## src/rtl/i2c_target_regbank.sv

```systemverilog
// I2C target with a 16-bit-addressed byte register bank, fabric write strobes and a side read port.
// Pad inputs are synchronized and debounced; all protocol decisions use the filtered levels.
module i2c_target_regbank #(
  parameter logic [6:0]  DEV_ADDR = 7'h54,
  parameter int unsigned DEPTH    = 256,
  parameter int unsigned FILT     = 3
) (
  input  logic                     FPGA_Clock,
  input  logic                     FPGA_RST_n,
  input  logic                     scl_in,
  input  logic                     sda_in,
  output logic                     sda_oe,
  output logic                     busy,
  output logic                     wr_valid,
  output logic [15:0]              wr_addr,
  output logic [7:0]               wr_data,
  input  logic [$clog2(DEPTH)-1:0] rd_addr,
  output logic [7:0]               rd_data
);
  localparam int unsigned AW = $clog2(DEPTH);
  localparam int unsigned CW = $clog2(FILT + 1);

  typedef enum logic [2:0] {IDLE, ADDR, ACK_A, RA_H, RA_L, WR, RD, IGNORE} state_t;

  // index 0 = SCL, index 1 = SDA
  logic [1:0]    w_pad, r_sync1, r_sync2, r_filt, r_filt_d;
  logic [CW-1:0] r_cnt [2];

  assign w_pad = {sda_in, scl_in};

  always_ff @(posedge FPGA_Clock or negedge FPGA_RST_n) begin
    if (!FPGA_RST_n) begin
      r_sync1  <= '1;
      r_sync2  <= '1;
      r_filt   <= '1;
      r_filt_d <= '1;
      r_cnt[0] <= '0;
      r_cnt[1] <= '0;
    end else begin
      r_sync1  <= w_pad;
      r_sync2  <= r_sync1;
      r_filt_d <= r_filt;
      for (int unsigned i = 0; i < 2; i++) begin
        if (r_sync2[i] == r_filt[i]) begin
          r_cnt[i] <= '0;
        end else if (r_cnt[i] == CW'(FILT - 1)) begin
          r_filt[i] <= r_sync2[i];
          r_cnt[i]  <= '0;
        end else begin
          r_cnt[i] <= r_cnt[i] + 1'b1;
        end
      end
    end
  end

  logic w_sda, w_scl_rise, w_scl_fall, w_start, w_stop;
  assign w_sda      = r_filt[1];
  assign w_scl_rise = r_filt[0] & ~r_filt_d[0];
  assign w_scl_fall = ~r_filt[0] & r_filt_d[0];
  assign w_start    = r_filt[0] & r_filt_d[0] & ~r_filt[1] & r_filt_d[1];
  assign w_stop     = r_filt[0] & r_filt_d[0] & r_filt[1] & ~r_filt_d[1];

  state_t      r_state, w_state_n;
  logic [3:0]  r_bitcnt, w_bitcnt_n;
  logic [7:0]  r_shift, w_shift_n;
  logic [15:0] r_ptr, w_ptr_n;
  logic        r_sda_oe, w_sda_oe_n;
  logic        r_busy, w_busy_n;
  logic        w_wr_stb, w_bank_we;
  logic        r_wr_valid;
  logic [15:0] r_wr_addr;
  logic [7:0]  r_wr_data, r_rd_data;
  logic [7:0]  r_bank [DEPTH];
  logic [15:0] w_load_ptr;
  logic [7:0]  w_load_byte;

  // In RD the next byte is fetched for the already-incremented pointer.
  assign w_load_ptr  = (r_state == RD) ? r_ptr + 16'd1 : r_ptr;
  assign w_load_byte = (w_load_ptr < 16'(DEPTH)) ? r_bank[w_load_ptr[AW-1:0]] : '0;
  assign w_bank_we   = w_wr_stb && (r_ptr < 16'(DEPTH));

  // bitcnt counts SCL rises in the byte: 8 = ACK clock pending, 9 = ACK clock high.
  always_comb begin
    w_state_n  = r_state;
    w_bitcnt_n = r_bitcnt;
    w_shift_n  = r_shift;
    w_ptr_n    = r_ptr;
    w_sda_oe_n = r_sda_oe;
    w_busy_n   = r_busy;
    w_wr_stb   = 1'b0;
    if (w_stop) begin
      w_state_n  = IDLE;
      w_sda_oe_n = 1'b0;
      w_busy_n   = 1'b0;
    end else if (w_start) begin
      w_state_n  = ADDR;
      w_bitcnt_n = '0;
      w_sda_oe_n = 1'b0;
    end else if (r_state != IDLE && r_state != IGNORE) begin
      if (w_scl_rise) begin
        // RD also shifts, so shift[7] is the next bit to drive and shift[0] ends up as the ACK bit.
        if (r_bitcnt < 4'd8 || r_state == RD) w_shift_n = {r_shift[6:0], w_sda};
        if (r_bitcnt < 4'd9) w_bitcnt_n = r_bitcnt + 4'd1;
      end else if (w_scl_fall) begin
        case (r_state)
          ADDR: if (r_bitcnt == 4'd8) begin
            if (r_shift[7:1] == DEV_ADDR) begin
              w_state_n  = ACK_A;
              w_busy_n   = 1'b1;
              w_sda_oe_n = 1'b1;
            end else begin
              w_state_n = IGNORE;
            end
          end
          ACK_A: if (r_bitcnt == 4'd9) begin
            w_bitcnt_n = '0;
            if (r_shift[0]) begin
              w_state_n  = RD;
              w_shift_n  = w_load_byte;
              w_sda_oe_n = ~w_load_byte[7];
            end else begin
              w_state_n  = RA_H;
              w_sda_oe_n = 1'b0;
            end
          end
          RA_H, RA_L, WR: begin
            if (r_bitcnt == 4'd8) begin
              w_sda_oe_n = 1'b1;
            end else if (r_bitcnt == 4'd9) begin
              w_sda_oe_n = 1'b0;
              w_bitcnt_n = '0;
              if (r_state == RA_H) begin
                w_ptr_n[15:8] = r_shift;
                w_state_n     = RA_L;
              end else if (r_state == RA_L) begin
                w_ptr_n[7:0] = r_shift;
                w_state_n    = WR;
              end else begin
                w_wr_stb = 1'b1;
                w_ptr_n  = r_ptr + 16'd1;
              end
            end
          end
          RD: begin
            if (r_bitcnt == 4'd9) begin
              w_ptr_n    = r_ptr + 16'd1;
              w_bitcnt_n = '0;
              if (!r_shift[0]) begin
                w_shift_n  = w_load_byte;
                w_sda_oe_n = ~w_load_byte[7];
              end else begin
                w_state_n  = IGNORE;
                w_sda_oe_n = 1'b0;
              end
            end else if (r_bitcnt == 4'd8) begin
              w_sda_oe_n = 1'b0;
            end else if (r_bitcnt != 4'd0) begin
              w_sda_oe_n = ~r_shift[7];
            end
          end
          default: ;
        endcase
      end
    end
  end

  always_ff @(posedge FPGA_Clock or negedge FPGA_RST_n) begin
    if (!FPGA_RST_n) begin
      r_state    <= IDLE;
      r_bitcnt   <= '0;
      r_shift    <= '0;
      r_ptr      <= '0;
      r_sda_oe   <= 1'b0;
      r_busy     <= 1'b0;
      r_wr_valid <= 1'b0;
      r_wr_addr  <= '0;
      r_wr_data  <= '0;
    end else begin
      r_state    <= w_state_n;
      r_bitcnt   <= w_bitcnt_n;
      r_shift    <= w_shift_n;
      r_ptr      <= w_ptr_n;
      r_sda_oe   <= w_sda_oe_n;
      r_busy     <= w_busy_n;
      r_wr_valid <= w_wr_stb;
      if (w_wr_stb) begin
        r_wr_addr <= r_ptr;
        r_wr_data <= r_shift;
      end
    end
  end

  always_ff @(posedge FPGA_Clock or negedge FPGA_RST_n) begin
    if (!FPGA_RST_n) begin
      for (int unsigned i = 0; i < DEPTH; i++) r_bank[i] <= '0;
      r_rd_data <= '0;
    end else begin
      if (w_bank_we) r_bank[r_ptr[AW-1:0]] <= r_shift;
      r_rd_data <= r_bank[rd_addr];
    end
  end

  assign sda_oe   = r_sda_oe;
  assign busy     = r_busy;
  assign wr_valid = r_wr_valid;
  assign wr_addr  = r_wr_addr;
  assign wr_data  = r_wr_data;
  assign rd_data  = r_rd_data;
endmodule

```

## config.mk

```make
export PLATFORM = asap7
export DESIGN_NAME = i2c_target_regbank
export DESIGN_NICKNAME = d
export VERILOG_FILES = /design/src/rtl/i2c_target_regbank.sv
export SDC_FILE = /design/constraint.sdc
export NUM_CORES = 2
export LEC_CHECK = 0
export BUFFER_PORTS_ARGS = -buffer_cell BUFx4_ASAP7_75t_R
export CELL_PAD_IN_SITES_DETAIL_PLACEMENT = 0
export CELL_PAD_IN_SITES_GLOBAL_PLACEMENT = 1
export CORE_MARGIN = 2
export CORE_UTILIZATION = 40
export CORNER = BC
export CTS_CLUSTER_SIZE = 16
export DETAILED_ROUTE_END_ITERATION = 10
export PLACE_DENSITY_LB_ADDON = 0.1
export SLEW_MARGIN = 10
export SYNTH_ARGS = -nofsm -noshare
export SYNTH_HDL_FRONTEND = slang
export SYNTH_SLANG_ARGS = --single-unit
```

## constraint.sdc

```tcl
# times in ps, capacitances in fF
create_clock -name FPGA_Clock -period 490 [get_ports FPGA_Clock]
set_clock_uncertainty 5 [all_clocks]
set_input_delay 49 -clock FPGA_Clock [delete_from_list [all_inputs] [get_ports FPGA_Clock]]
set_output_delay 49 -clock FPGA_Clock [all_outputs]
set_load 0.5 [all_outputs]
```

## asap7_excerpts/config.mk

```make
# Some lines of asap7/config.mk
# A value set with ?= is a default, which the design's own settings replace.
export DONT_USE_CELLS          = *x1p*_ASAP7* *xp*_ASAP7*
export DONT_USE_CELLS          += SDF* ICG*
export PLACE_DENSITY ?= 0.60
export MIN_ROUTING_LAYER       ?= M2
export MIN_CLK_ROUTING_LAYER   ?= M4
export MAX_ROUTING_LAYER       ?= M7
```

## asap7_excerpts/tech.lef

```lef
# Some lines of asap7/lef/asap7_tech_1x_201209.lef
LAYER M2
  TYPE ROUTING ;
  DIRECTION HORIZONTAL ;
  WIDTH 0.018 ;
  PITCH 0.045 0.036 ;
END M2
LAYER M3
  TYPE ROUTING ;
  DIRECTION VERTICAL ;
  PITCH 0.036 ;
  WIDTH 0.018 ;
END M3
LAYER M4
  TYPE ROUTING ;
  DIRECTION HORIZONTAL ;
  PITCH 0.048 ;
  WIDTH 0.024 ;
END M4
LAYER M5
  TYPE ROUTING ;
  DIRECTION VERTICAL ;
  PITCH 0.048 ;
  WIDTH 0.024 ;
END M5
LAYER M6
  TYPE ROUTING ;
  DIRECTION HORIZONTAL ;
  PITCH 0.064 ;
  WIDTH 0.032 ;
END M6
LAYER M7
  TYPE ROUTING ;
  DIRECTION VERTICAL ;
  PITCH 0.064 ;
  WIDTH 0.032 ;
  TYPE ROUTING ;
  DIRECTION VERTICAL ;
END M7
# Some lines of asap7/lef/asap7sc7p5t_28_R_1x_220121a.lef
SITE asap7sc7p5t
  CLASS CORE ;
  SIZE 0.054 BY 0.270 ;
END asap7sc7p5t
```

## asap7_excerpts/setRC.tcl

```tcl
# Some lines of asap7/setRC.tcl
# Resistance in kohm and capacitance in fF, per um of wire. Final timing uses extracted values instead.
set_layer_rc -layer M2 -resistance 4.62311E-02 -capacitance 1.84542E-01
set_layer_rc -layer M3 -resistance 3.63251E-02 -capacitance 1.53955E-01
set_layer_rc -layer M4 -resistance 2.03083E-02 -capacitance 1.89434E-01
set_layer_rc -layer M5 -resistance 1.93005E-02 -capacitance 1.71593E-01
set_layer_rc -layer M6 -resistance 1.18619E-02 -capacitance 1.76146E-01
set_layer_rc -layer M7 -resistance 1.25311E-02 -capacitance 1.47030E-01
set_wire_rc -signal -resistance 3.23151E-02 -capacitance 1.73323E-01
set_wire_rc -clock -resistance 5.13971E-02 -capacitance 1.44549E-01
```

## asap7_excerpts/cells.lib

```liberty
/* Excerpt of the cell library that the flow read, with its values unchanged. Cells: for some kinds
   of gate, the type with the most instances after synthesis. It also covers part of the worst setup
   path after synthesis. Delay tables are given for some arcs of that path. Of an arc's conditions,
   only those that set its delay on the path are kept. Units and nominal conditions, the same in
   each file, are given once. Everything else is left out. */
/* asap7/lib/NLDM/asap7sc7p5t_AO_RVT_FF_nldm_211120.lib.gz */
library (asap7sc7p5t_AO_RVT_FF_nldm_211120) {
  delay_model : table_lookup;
  capacitive_load_unit (1,ff);
  leakage_power_unit : "1pW";
  time_unit : "1ps";
  voltage_unit : "1V";
  nom_temperature : 0;
  nom_voltage : 0.77;
  operating_conditions (PVT_0P77V_0C) {
    process : 1;
    temperature : 0;
    voltage : 0.77;
  }
  cell (AO21x1_ASAP7_75t_R) {
    area : 0.08748;
    leakage_power () {
      value : 82.0151;
    }
    pin (Y) {
      direction : output;
      function : "(A1 * A2) + (B)";
    }
    pin (A1) {
      direction : input;
      capacitance : 0.620008;
    }
    pin (A2) {
      direction : input;
      capacitance : 0.634173;
    }
    pin (B) {
      direction : input;
      capacitance : 0.634463;
    }
  }
}
/* asap7/lib/NLDM/asap7sc7p5t_INVBUF_RVT_FF_nldm_220122.lib.gz */
library (asap7sc7p5t_INVBUF_RVT_FF_nldm_211120) {
  lu_table_template (delay_template_7x7_x1) {
    variable_1 : input_net_transition;
    variable_2 : total_output_net_capacitance;
  }
  cell (BUFx2_ASAP7_75t_R) {
    area : 0.0729;
    leakage_power () {
      value : 86.9786;
    }
    pin (Y) {
      direction : output;
      function : "A";
      timing () {
        related_pin : "A";
        timing_sense : positive_unate;
        timing_type : combinational;
        cell_fall (delay_template_7x7_x1) {
          index_1 ("5, 10, 20, 40, 80, 160, 320");
          index_2 ("1.44, 2.88, 5.76, 11.52, 23.04, 46.08, 92.16");
          values ( \
            "13.3951, 15.6055, 19.421, 26.363, 39.8217, 66.6058, 120.096", \
            "15.033, 17.2451, 21.0313, 27.9712, 41.4448, 68.2199, 121.71", \
            "18.1586, 20.3794, 24.1683, 31.066, 44.5322, 71.325, 124.821", \
            "22.9131, 25.2633, 29.1814, 36.1697, 49.6531, 76.4239, 129.922", \
            "29.5341, 32.0679, 36.0939, 43.2757, 56.7233, 83.4518, 136.725", \
            "38.7051, 41.5085, 45.8997, 53.2235, 66.7106, 93.3994, 146.873", \
            "51.8613, 55.0698, 59.9474, 67.7138, 81.4166, 108.192, 161.789" \
          );
        }
      }
    }
    pin (A) {
      direction : input;
      capacitance : 0.577042;
    }
  }
}
/* asap7/lib/NLDM/asap7sc7p5t_OA_RVT_FF_nldm_211120.lib.gz */
library (asap7sc7p5t_OA_RVT_FF_nldm_211120) {
  lu_table_template (delay_template_7x7_x1) {
    variable_1 : input_net_transition;
    variable_2 : total_output_net_capacitance;
  }
  cell (OA211x2_ASAP7_75t_R) {
    area : 0.11664;
    pin (Y) {
      direction : output;
      function : "(A1 * B * C) + (A2 * B * C)";
      timing () {
        related_pin : "C";
        timing_sense : positive_unate;
        timing_type : combinational;
        when : "(A1 * A2 * B)";
        cell_fall (delay_template_7x7_x1) {
          index_1 ("5, 10, 20, 40, 80, 160, 320");
          index_2 ("1.44, 2.88, 5.76, 11.52, 23.04, 46.08, 92.16");
          values ( \
            "27.1437, 30.0481, 34.6625, 42.3958, 56.3538, 83.3534, 137.074", \
            "28.6706, 31.5883, 36.2155, 43.9349, 57.895, 84.929, 138.605", \
            "31.9513, 34.8739, 39.486, 47.2416, 61.2327, 88.2592, 141.959", \
            "39.046, 41.9706, 46.5695, 54.2892, 68.2576, 95.2904, 148.977", \
            "51.105, 54.2167, 59.0118, 66.8086, 80.8461, 107.709, 161.442", \
            "68.6112, 72.0345, 77.2663, 85.5249, 99.8177, 126.838, 180.398", \
            "94.7547, 98.6063, 104.514, 113.382, 128.08, 155.176, 208.584" \
          );
        }
      }
    }
    pin (A1) {
      direction : input;
      capacitance : 0.541166;
    }
    pin (A2) {
      direction : input;
      capacitance : 0.570419;
    }
    pin (B) {
      direction : input;
      capacitance : 0.437017;
    }
    pin (C) {
      direction : input;
      capacitance : 0.447261;
    }
  }
}
/* asap7/lib/NLDM/asap7sc7p5t_SIMPLE_RVT_FF_nldm_211120.lib.gz */
library (asap7sc7p5t_SIMPLE_RVT_FF_nldm_250407) {
  lu_table_template (delay_template_7x7) {
    variable_1 : input_net_transition;
    variable_2 : total_output_net_capacitance;
  }
  cell (NAND2x1_ASAP7_75t_R) {
    area : 0.08748;
    cell_leakage_power : 73.0228;
    leakage_power () {
      value : 73.0228;
    }
    pin (Y) {
      direction : output;
      function : "(!A) + (!B)";
    }
    pin (A) {
      direction : input;
      capacitance : 1.07898;
    }
    pin (B) {
      direction : input;
      capacitance : 1.08055;
    }
  }
  cell (NAND2x2_ASAP7_75t_R) {
    area : 0.1458;
    pin (Y) {
      direction : output;
      function : "(!A) + (!B)";
      timing () {
        related_pin : "B";
        timing_sense : negative_unate;
        timing_type : combinational;
        cell_fall (delay_template_7x7) {
          index_1 ("5, 10, 20, 40, 80, 160, 320");
          index_2 ("1.44, 2.88, 5.76, 11.52, 23.04, 46.08, 92.16");
          values ( \
            "5.19586, 6.74077, 9.7204, 15.5943, 27.2733, 50.5912, 97.2108", \
            "6.33679, 8.18775, 11.2237, 17.1119, 28.8092, 52.1383, 98.758", \
            "7.66387, 10.1078, 13.9841, 20.1783, 31.9038, 55.2383, 101.869", \
            "9.16517, 12.4305, 17.5801, 25.558, 38.0818, 61.4642, 108.167", \
            "10.6479, 14.888, 21.7986, 32.4248, 48.6971, 73.8867, 120.57", \
            "11.4928, 17.1735, 26.2761, 40.5253, 62.1803, 94.8745, 145.462", \
            "10.3385, 17.9382, 30.049, 48.7805, 77.8976, 121.511, 187.362" \
          );
        }
      }
    }
    pin (A) {
      direction : input;
      capacitance : 2.09909;
    }
    pin (B) {
      direction : input;
      capacitance : 2.22176;
    }
  }
}
/* asap7/lib/NLDM/asap7sc7p5t_SEQ_RVT_FF_nldm_220123.lib */
library (asap7sc7p5t_SEQ_RVT_FF_nldm_220123) {
  cell (DFFASRHQNx1_ASAP7_75t_R) {
    area : 0.37908;
    leakage_power () {
      value : 190.671;
    }
    pin (QN) {
      direction : output;
      function : "IQN";
    }
    pin (CLK) {
      direction : input;
      capacitance : 0.503152;
    }
    pin (D) {
      direction : input;
      capacitance : 0.623429;
    }
    pin (RESETN) {
      direction : input;
      capacitance : 0.802909;
    }
    pin (SETN) {
      direction : input;
      capacitance : 1.16446;
    }
    ff (IQN,IQNN) {
      clear : "!SETN";
      clocked_on : "CLK";
      next_state : "!D";
      preset : "!RESETN";
    }
  }
}
```

### Word-level counts from Yosys, hierarchy flattened

Cells that the tools add are included.

| storage, ports and cells | value |
|---|---|
| flip-flop bits (word level) | 2126 |
| input bits | 12 |
| logic and storage cells | 466 |

| operators by class | value |
|---|---|
| add/sub/neg operators | 4 |
| magnitude comparators | 8 |
| equality and inequality tests | 39 |
| mux-type cells | 87 |
| bitwise gates (word level) | 21 |
| reductions and logical operators | 32 |

Operators by type and width:

| cell | number |
|---|---|
| $bwmux W2048 | 1 |
| $mux W8 | 17 |
| $bmux W8 S8 | 2 |
| $demux W8 S8 | 1 |
| $mux W16 | 4 |
| $mux W3 | 15 |
| $lt A16 B9 Y1 const B | 2 |
| $pmux W16 S2 | 1 |
| $mux W1 | 31 |
| $reduce_and A10 Y1 | 3 |
| $mux W4 | 7 |
| $ne A4 B4 Y1 const B | 7 |
| $ge A9 B9 Y1 const B | 3 |
| $not A8 Y9 | 3 |
| $add A16 B1 Y16 const B | 1 |
| $pmux W8 S2 | 1 |
| $reduce_bool A2 Y1 | 8 |
| $ne A3 B3 Y1 const B | 5 |
| $reduce_bool A3 Y1 | 5 |
| $pmux W3 S4 | 1 |
| $not A1 Y1 | 11 |
| $reduce_and A11 Y1 | 1 |
| $ne A5 B5 Y1 const B | 2 |
| $eq A3 B3 Y1 const B | 3 |
| 31 further kinds | 56 |

### Longest topological paths before layout

| depth | value |
|---|---|
| depth in word-level cells | 16 |
| depth in mapped cells | 16 |
| mapped depth without buffers | 11 |

### Least setup slack after synthesis

OpenSTA, ideal clock, no wires.

| path | value |
|---|---|
| kind | register -> register |
| start | register r_state[2] |
| end | register r_shift[4] |
| arrival | 317.0 ps |
| setup slack | 152.9 ps |
| stages on the path, launching flop included | 15 |
| clock period less this slack | 337.1 ps |
| cells stage by stage | DFFASRHQNx1 INVx1 BUFx2 AO31x2 NAND2x2 BUFx6f BUFx2 BUFx2 NAND2x1 AOI221x1 OA33x2 OA211x2 OAI22x1 NOR3x1 OAI21x1 |

| on the way | value |
|---|---|
| cells in the longest elaborated chain, start to end | 12 |
| elaborated cells between the ends (all ways) | 27 |
| classes of those cells | order compare (1); eq/ne (8); mux (12); bitwise (1); reduce/logical (5) |

RTL lines:

| what | RTL line | text |
|---|---|---|
| start: declaration | 63 | `state_t r_state, w_state_n;` |
| start signal: assignment | 179 | `r_state <= w_state_n;` |
| $eq A3 B3 Y1 | 78, 102, 105 |  |
| $mux W16 | 78 | `assign w_load_ptr = (r_state == RD) ? r_ptr + 16'd1 : r_ptr;` |
| $not A8 Y9 (implied by the code) | 79 | `assign w_load_byte = (w_load_ptr < 16'(DEPTH)) ? r_bank[w_load_ptr[AW-1:0]] : '0;` |
| $bmux W8 S8 | 79 |  |
| $mux W8 (implied by the code) (2 in a row) | 79 |  |
| $mux W8 | 79 |  |
| $mux W8, on equally long branches | 148, 117 |  |
| $mux W8, on equally long branches | 145, 115 |  |
| $pmux W8 S2 | 105 | `case (r_state)` |
| $mux W8 | 104 | `end else if (w_scl_fall) begin` |
| $mux W8 | 100 | `if (w_scl_rise) begin` |
| end signal: assignment | 181 | `r_shift <= w_shift_n;` |
| end: declaration | 65 | `logic [7:0] r_shift, w_shift_n;` |

Several ways; a longest one is shown, not always the timed one. The select of a mux whose other input is x is not followed.
A chain may end at the register's enable or synchronous reset.

### Final worst setup path

| path | value |
|---|---|
| start | register r_state[0] |
| end | register r_shift[2] |

The elaborated chain is that of the path after synthesis.

### Use of the excerpt's cells after synthesis

Cells by type:

| library cell | number | total area (um^2) |
|---|---|---|
| AO21x1 | 2533 | 221.587 |
| DFFASRHQNx1 | 2126 | 805.924 |
| NAND2x1 | 1790 | 156.589 |
| BUFx2 | 1696 | 123.638 |
| OA211x2 | 507 | 59.136 |
| NAND2x2 | 2 | 0.292 |
| other types (39) | 7005 | 707.742 |
| total | 15659 | 2074.909 |

### Cell delays on the worst setup path before layout

OpenSTA, ideal clock, no wires.

| launch | value |
|---|---|
| kind | register -> register |
| launch clock arrival | 0.0 ps |

Arc by arc:

| library cell | pins | transitions | slew at the input (ps) | fanout | load (fF) | arc delay (ps) | output arrival (ps) |
|---|---|---|---|---|---|---|---|
| DFFASRHQNx1 | CLK->QN | rise->fall | 0.0 | 5 | 3.46 | 47.2 | 47.2 |
| INVx1 | A->Y | fall->rise | 29.6 | 5 | 3.76 | 21.2 | 68.3 |
| BUFx2 | A->Y | rise->rise | 28.5 | 10 | 7.16 | 27.0 | 95.3 |
| AO31x2 | A1->Y | rise->rise | 24.4 | 7 | 5.82 | 27.1 | 122.4 |
| NAND2x2 | B->Y | rise->fall | 22.3 | 2 | 2.02 | 8.9 | 131.3 |
| BUFx6f | A->Y | fall->fall | 11.4 | 10 | 6.63 | 15.8 | 147.1 |
| BUFx2 | A->Y | fall->fall | 9.1 | 10 | 7.42 | 22.7 | 169.8 |
| BUFx2 | A->Y | fall->fall | 21.3 | 10 | 8.71 | 28.0 | 197.9 |
| NAND2x1 | A->Y | fall->rise | 24.6 | 1 | 0.93 | 14.0 | 211.9 |
| AOI221x1 | B2->Y | rise->fall | 14.9 | 1 | 0.61 | 11.3 | 223.2 |
| OA33x2 | A3->Y | fall->fall | 18.7 | 1 | 0.44 | 29.7 | 252.9 |
| OA211x2 | C->Y | fall->fall | 9.3 | 1 | 1.10 | 27.8 | 280.7 |
| OAI22x1 | B1->Y | fall->rise | 10.4 | 1 | 1.30 | 11.9 | 292.5 |
| NOR3x1 | C->Y | rise->fall | 19.5 | 1 | 1.08 | 14.8 | 307.3 |
| OAI21x1 | A2->Y | fall->rise | 16.1 | 1 | 0.62 | 9.6 | 317.0 |

| end of the path | value |
|---|---|
| arrival | 317.0 ps |
| required time | 469.8 ps |
| setup slack | 152.9 ps |

==> out/metrics.yaml <==
timing:
  rsz0062_at_grt: "false"
  min_period_ps: 490
  fin_hold_ws_ps: 20.8
  worst_pin_slew_ps: 320
  maxSlewViolCount: 3
  hold_viol_final: 0
  setup_viol: 0
  fin_crit_sh: 0.999
  max_freq_ghz: 2.04
  slew_headroom: -0.000769
routing:
  vias_per_cell: 10.0
  drt-pass1-iter-count: 6
  route.vias.total: 180000
  drtIter0Drc: 5237
  detail_route.wirelength_mm: 86.7
  ant_nets: 0
  wl_per_cell_um: 4.83
  drcViolationCount: 0
placed_design:
  detailed_place_hpwl_mm: 58.1
  placed_area_mm2: 0.00216
  gp_congestion: 0.626
  numPortBuffers: 46
  post-place-cells: 17700
floorplanning:
  fp-row-count: 266
  ios: 47
  start_util: 0.402
  fp.dieArea_mm2: 0.00578
  core-area_mm2: 0.00517
  die_h_um: 76.0
  dieWidth_um: 76.0
run_status:
  violations: "slew limit"
  outcome: "complete, but fails checks"
grt:
  use_m3: 0.338
  grt_pass1_wl_mm: 115
  grt_max_degree: 86
  first_global_vias: 141000
  overflow: 0
  use_m4: 0.0691
  grt_use_m2: 0.396
  grt_use_total: 0.171
  grt_busiest_layer: "M2"
cts:
  cts_max_level: 4
  clock_latency_ps: 108
  clock_path_buffers: 4
  path_clk_slew_ps: 15
  cts.root.buffer_cell: "BUFx16f"
  cts.sinks: 2126
  cts_resized: 0
  cts_buffers: 155
  tritoncts: "done"
layout:
  seq_area_um2: 806
  areaGrowthSynthToFinish_pct: 7.67
  diodes: 0
  fin_area_mm2: 0.00223
  layout-drive-gt1-share: 0.278
  fill_cells: 26900
  layoutNonFillerInstCount: 17900
  multi_input_area_mm2: 0.00112
  nNetsFinal: 17100
setup_path:
  worstPathArrival_ps: 577
  critPathCaptureType: "flip-flop"
  startpoint_type: "flip-flop"
  critPathRequiredTime_ps: 578
  crit_fanout: 58
  cp_cell_sequence: "INVx2 -> OR4x2 -> NAND2x2 -> BUFx6f -> OA222x2 -> OA21x2 -> AO21x1 -> AND3x1 -> OA33x2 -> AND4x1 -> OR3x1 -> OAI21x1"
  crit_type: "reg -> reg"
  critical_path.slowest_cell: "DFFASRHQNx1"
  critPathMaxStageDelay_ps: 62
synth:
  synth_flop_cell: "DFFASRHQNx1"
  syn-cell-area_mm2: 0.00207
  synth_area_per_cell_um2: 0.133
  ys_seq_area_frac: 0.388
  postSynth.asyncResetShare: 1.00
  ys_ff_latch: 2126
  yosys_warnings: 1
  ys_types: 45
  synth_cells: 15700
pwr:
  ir_worst_vdd_mv: 4.47
  power_density_mw_per_mm2: 6660
  total_leakage_power_nw: 1280
job:
  drv_cap: 0
hold_path:
  hold_path_class: "reg -> reg"
-- where the power goes --
| part | switching (W) | internal, W |
|---|---|---|
| clock | 0.00260 | 0.00422 |
| combinational | 0.00297 | 0.00136 |
| sequential | 0.000104 | 0.00361 |
| total | 0.00568 | 0.00919 |
-- per-layer routing --
layer / wire (um) / vias to the layer above / part of all wire
M7: 29 / - / 0.00033
M3: 40800 / 15800 / 0.47
M5: 2560 / 25 / 0.030
M6: 38 / 8 / 0.00044
M1: - / 56200 / -
M4: 12500 / 1191 / 0.14
M2: 30800 / 107000 / 0.35
-- registers in the layout (all words and copies together), names as in the netlist --
signal / count
wr_data: 8
wr_addr: 16
wr_valid: 1
r_ptr: 16
r_filt: 2
r_state: 3
rd_data: 8
sda_oe: 1
r_bitcnt: 4
r_sync1: 2
r_bank: 2048
r_sync2: 2
r_cnt: 4
r_shift: 8
busy: 1
r_filt_d: 2
-- worst max-delay path: cells and delay by family, from the launching register on --
family	cells	cell delay (ps)
DFF	1	62
AOI/OAI and AO/OA	5	134
and+or+nand+nor	5	136
buffers and inverters	2	55
-- cells in the mapped netlist (4+ instances only) --
cell type / count / area share
OAI21x1: 208 / 0.012
AO32x1: 44 / 0.0025
OR3x1: 264 / 0.011
AO31x2: 6 / 0.00067
OA221x2: 8 / 0.00090
OA31x2: 5 / 0.00053
AOI21x1: 868 / 0.049
AOI22x1: 17 / 0.0012
INVx1: 497 / 0.010
XNOR2x2: 13 / 0.0010
BUFx4f: 6 / 0.00034
OR4x1: 29 / 0.0014
AND4x1: 28 / 0.0014
OA22x2: 42 / 0.0030
AND2x2: 911 / 0.038
OA21x2: 1675 / 0.082
BUFx3: 64 / 0.0027
OAI22x1: 20 / 0.0014
OA222x2: 230 / 0.019
OR2x2: 123 / 0.0052
INVx2: 4 / 0.00011
BUFx2: 1696 / 0.060
OA33x2: 21 / 0.0015
AOI211x1: 25 / 0.0021
OA211x2: 507 / 0.029
NOR2x1: 48 / 0.0020
AO222x2: 11 / 0.00093
NAND2x1: 1790 / 0.075
NAND3x1: 16 / 0.0012
AO21x1: 2533 / 0.11
BUFx6f: 9 / 0.00063
AND3x1: 1404 / 0.059
AND5x1: 5 / 0.00028
AO33x2: 17 / 0.0012
AO221x1: 294 / 0.021
OR5x1: 7 / 0.00039
AOI221x1: 24 / 0.0024
DFFASRHQNx1: 2126 / 0.39
AO22x1: 52 / 0.0033
-- final timing paths --
path                                      to  slack, ps  cells past startpoint        from
max in group asynchronous       r_bank[1727]        169                     10  FPGA_RST_n
min in group asynchronous           r_cnt[0]         37                      7  FPGA_RST_n
worst max register to register    r_shift[2]        0.5                     12  r_state[0]
worst max-delay path              r_shift[2]        0.5                     12  r_state[0]
worst min-delay path              r_sync2[1]         21                      1  r_sync1[1]
worst min register to register    r_sync2[1]         21                      1  r_sync1[1]
-- stage by stage --
step	setup slack, ps	TNS [ps]	total power [W]	utilization
2_1_floorplan	153	0	0.00689	-
3_3_place_gp	-0.732	-0.732	0.00802	0.418
3_5_place_dp	2.64	0	0.00801	0.418
4_1_cts	30.6	0	0.0148	0.432
5_1_grt	0.349	0	0.0151	0.432
6_report	0.480	0	0.0149	0.432
-- timing repair --
action / 4_1_cts / 5_1_grt
endpoints found under the hold margin: 413 / 0
setup buffers: 0 / 6
hold buffers: 27 / 0
endpoints found under the setup margin: 0 / 3
-- layout by cell type (no fill, tap or decap), types with 24 or more instances in the layout --
master,count
OA22x2,42
OA222x2,230
BUFx3,581
AO22x1,52
AOI21x1,868
BUFx6f,300
OR3x1,264
TIEHIx1,2126
OR2x2,123
AOI211x1,25
OA211x2,507
BUFx2,32
OAI21x1,208
OR4x1,27
BUFx24,143
INVx1,485
NOR2x1,46
AND2x2,910
AO32x1,44
AND3x1,1379
NAND2x1,1788
AND4x1,26
AO21x1,2533
OA21x2,1675
BUFx4,42
AOI221x1,24
DFFASRHQNx1,2126
AO221x1,294
-- cell families (layout without fill, tap and decap cells) --
family | Yosys count | after routing | share of synthesized area
XOR/XNOR | 16 | 16 | 0.00124
buffers and inverters | 2276 | 1630 | 0.0738
flip-flops | 2126 | 2126 | 0.388
AO/OA/AOI/OAI | 6609 | 6609 | 0.340
AND/OR/NAND/NOR | 4631 | 4631 | 0.197
other | 1 | 2126 | 0.0000211
-- cell type report --
type | count | share of cell area
multi-input combinational | 11300 | 0.500
sequential | 2126 | 0.361
timing repair buffer | 957 | 0.0461
tie | 2126 | 0.0416
clock buffer | 166 | 0.0306
tap | 800 | 0.0104
inverter | 501 | 0.00999
clock inverter | 6 | 0.000542
No activity file was read; power rests on OpenSTA's default activity.
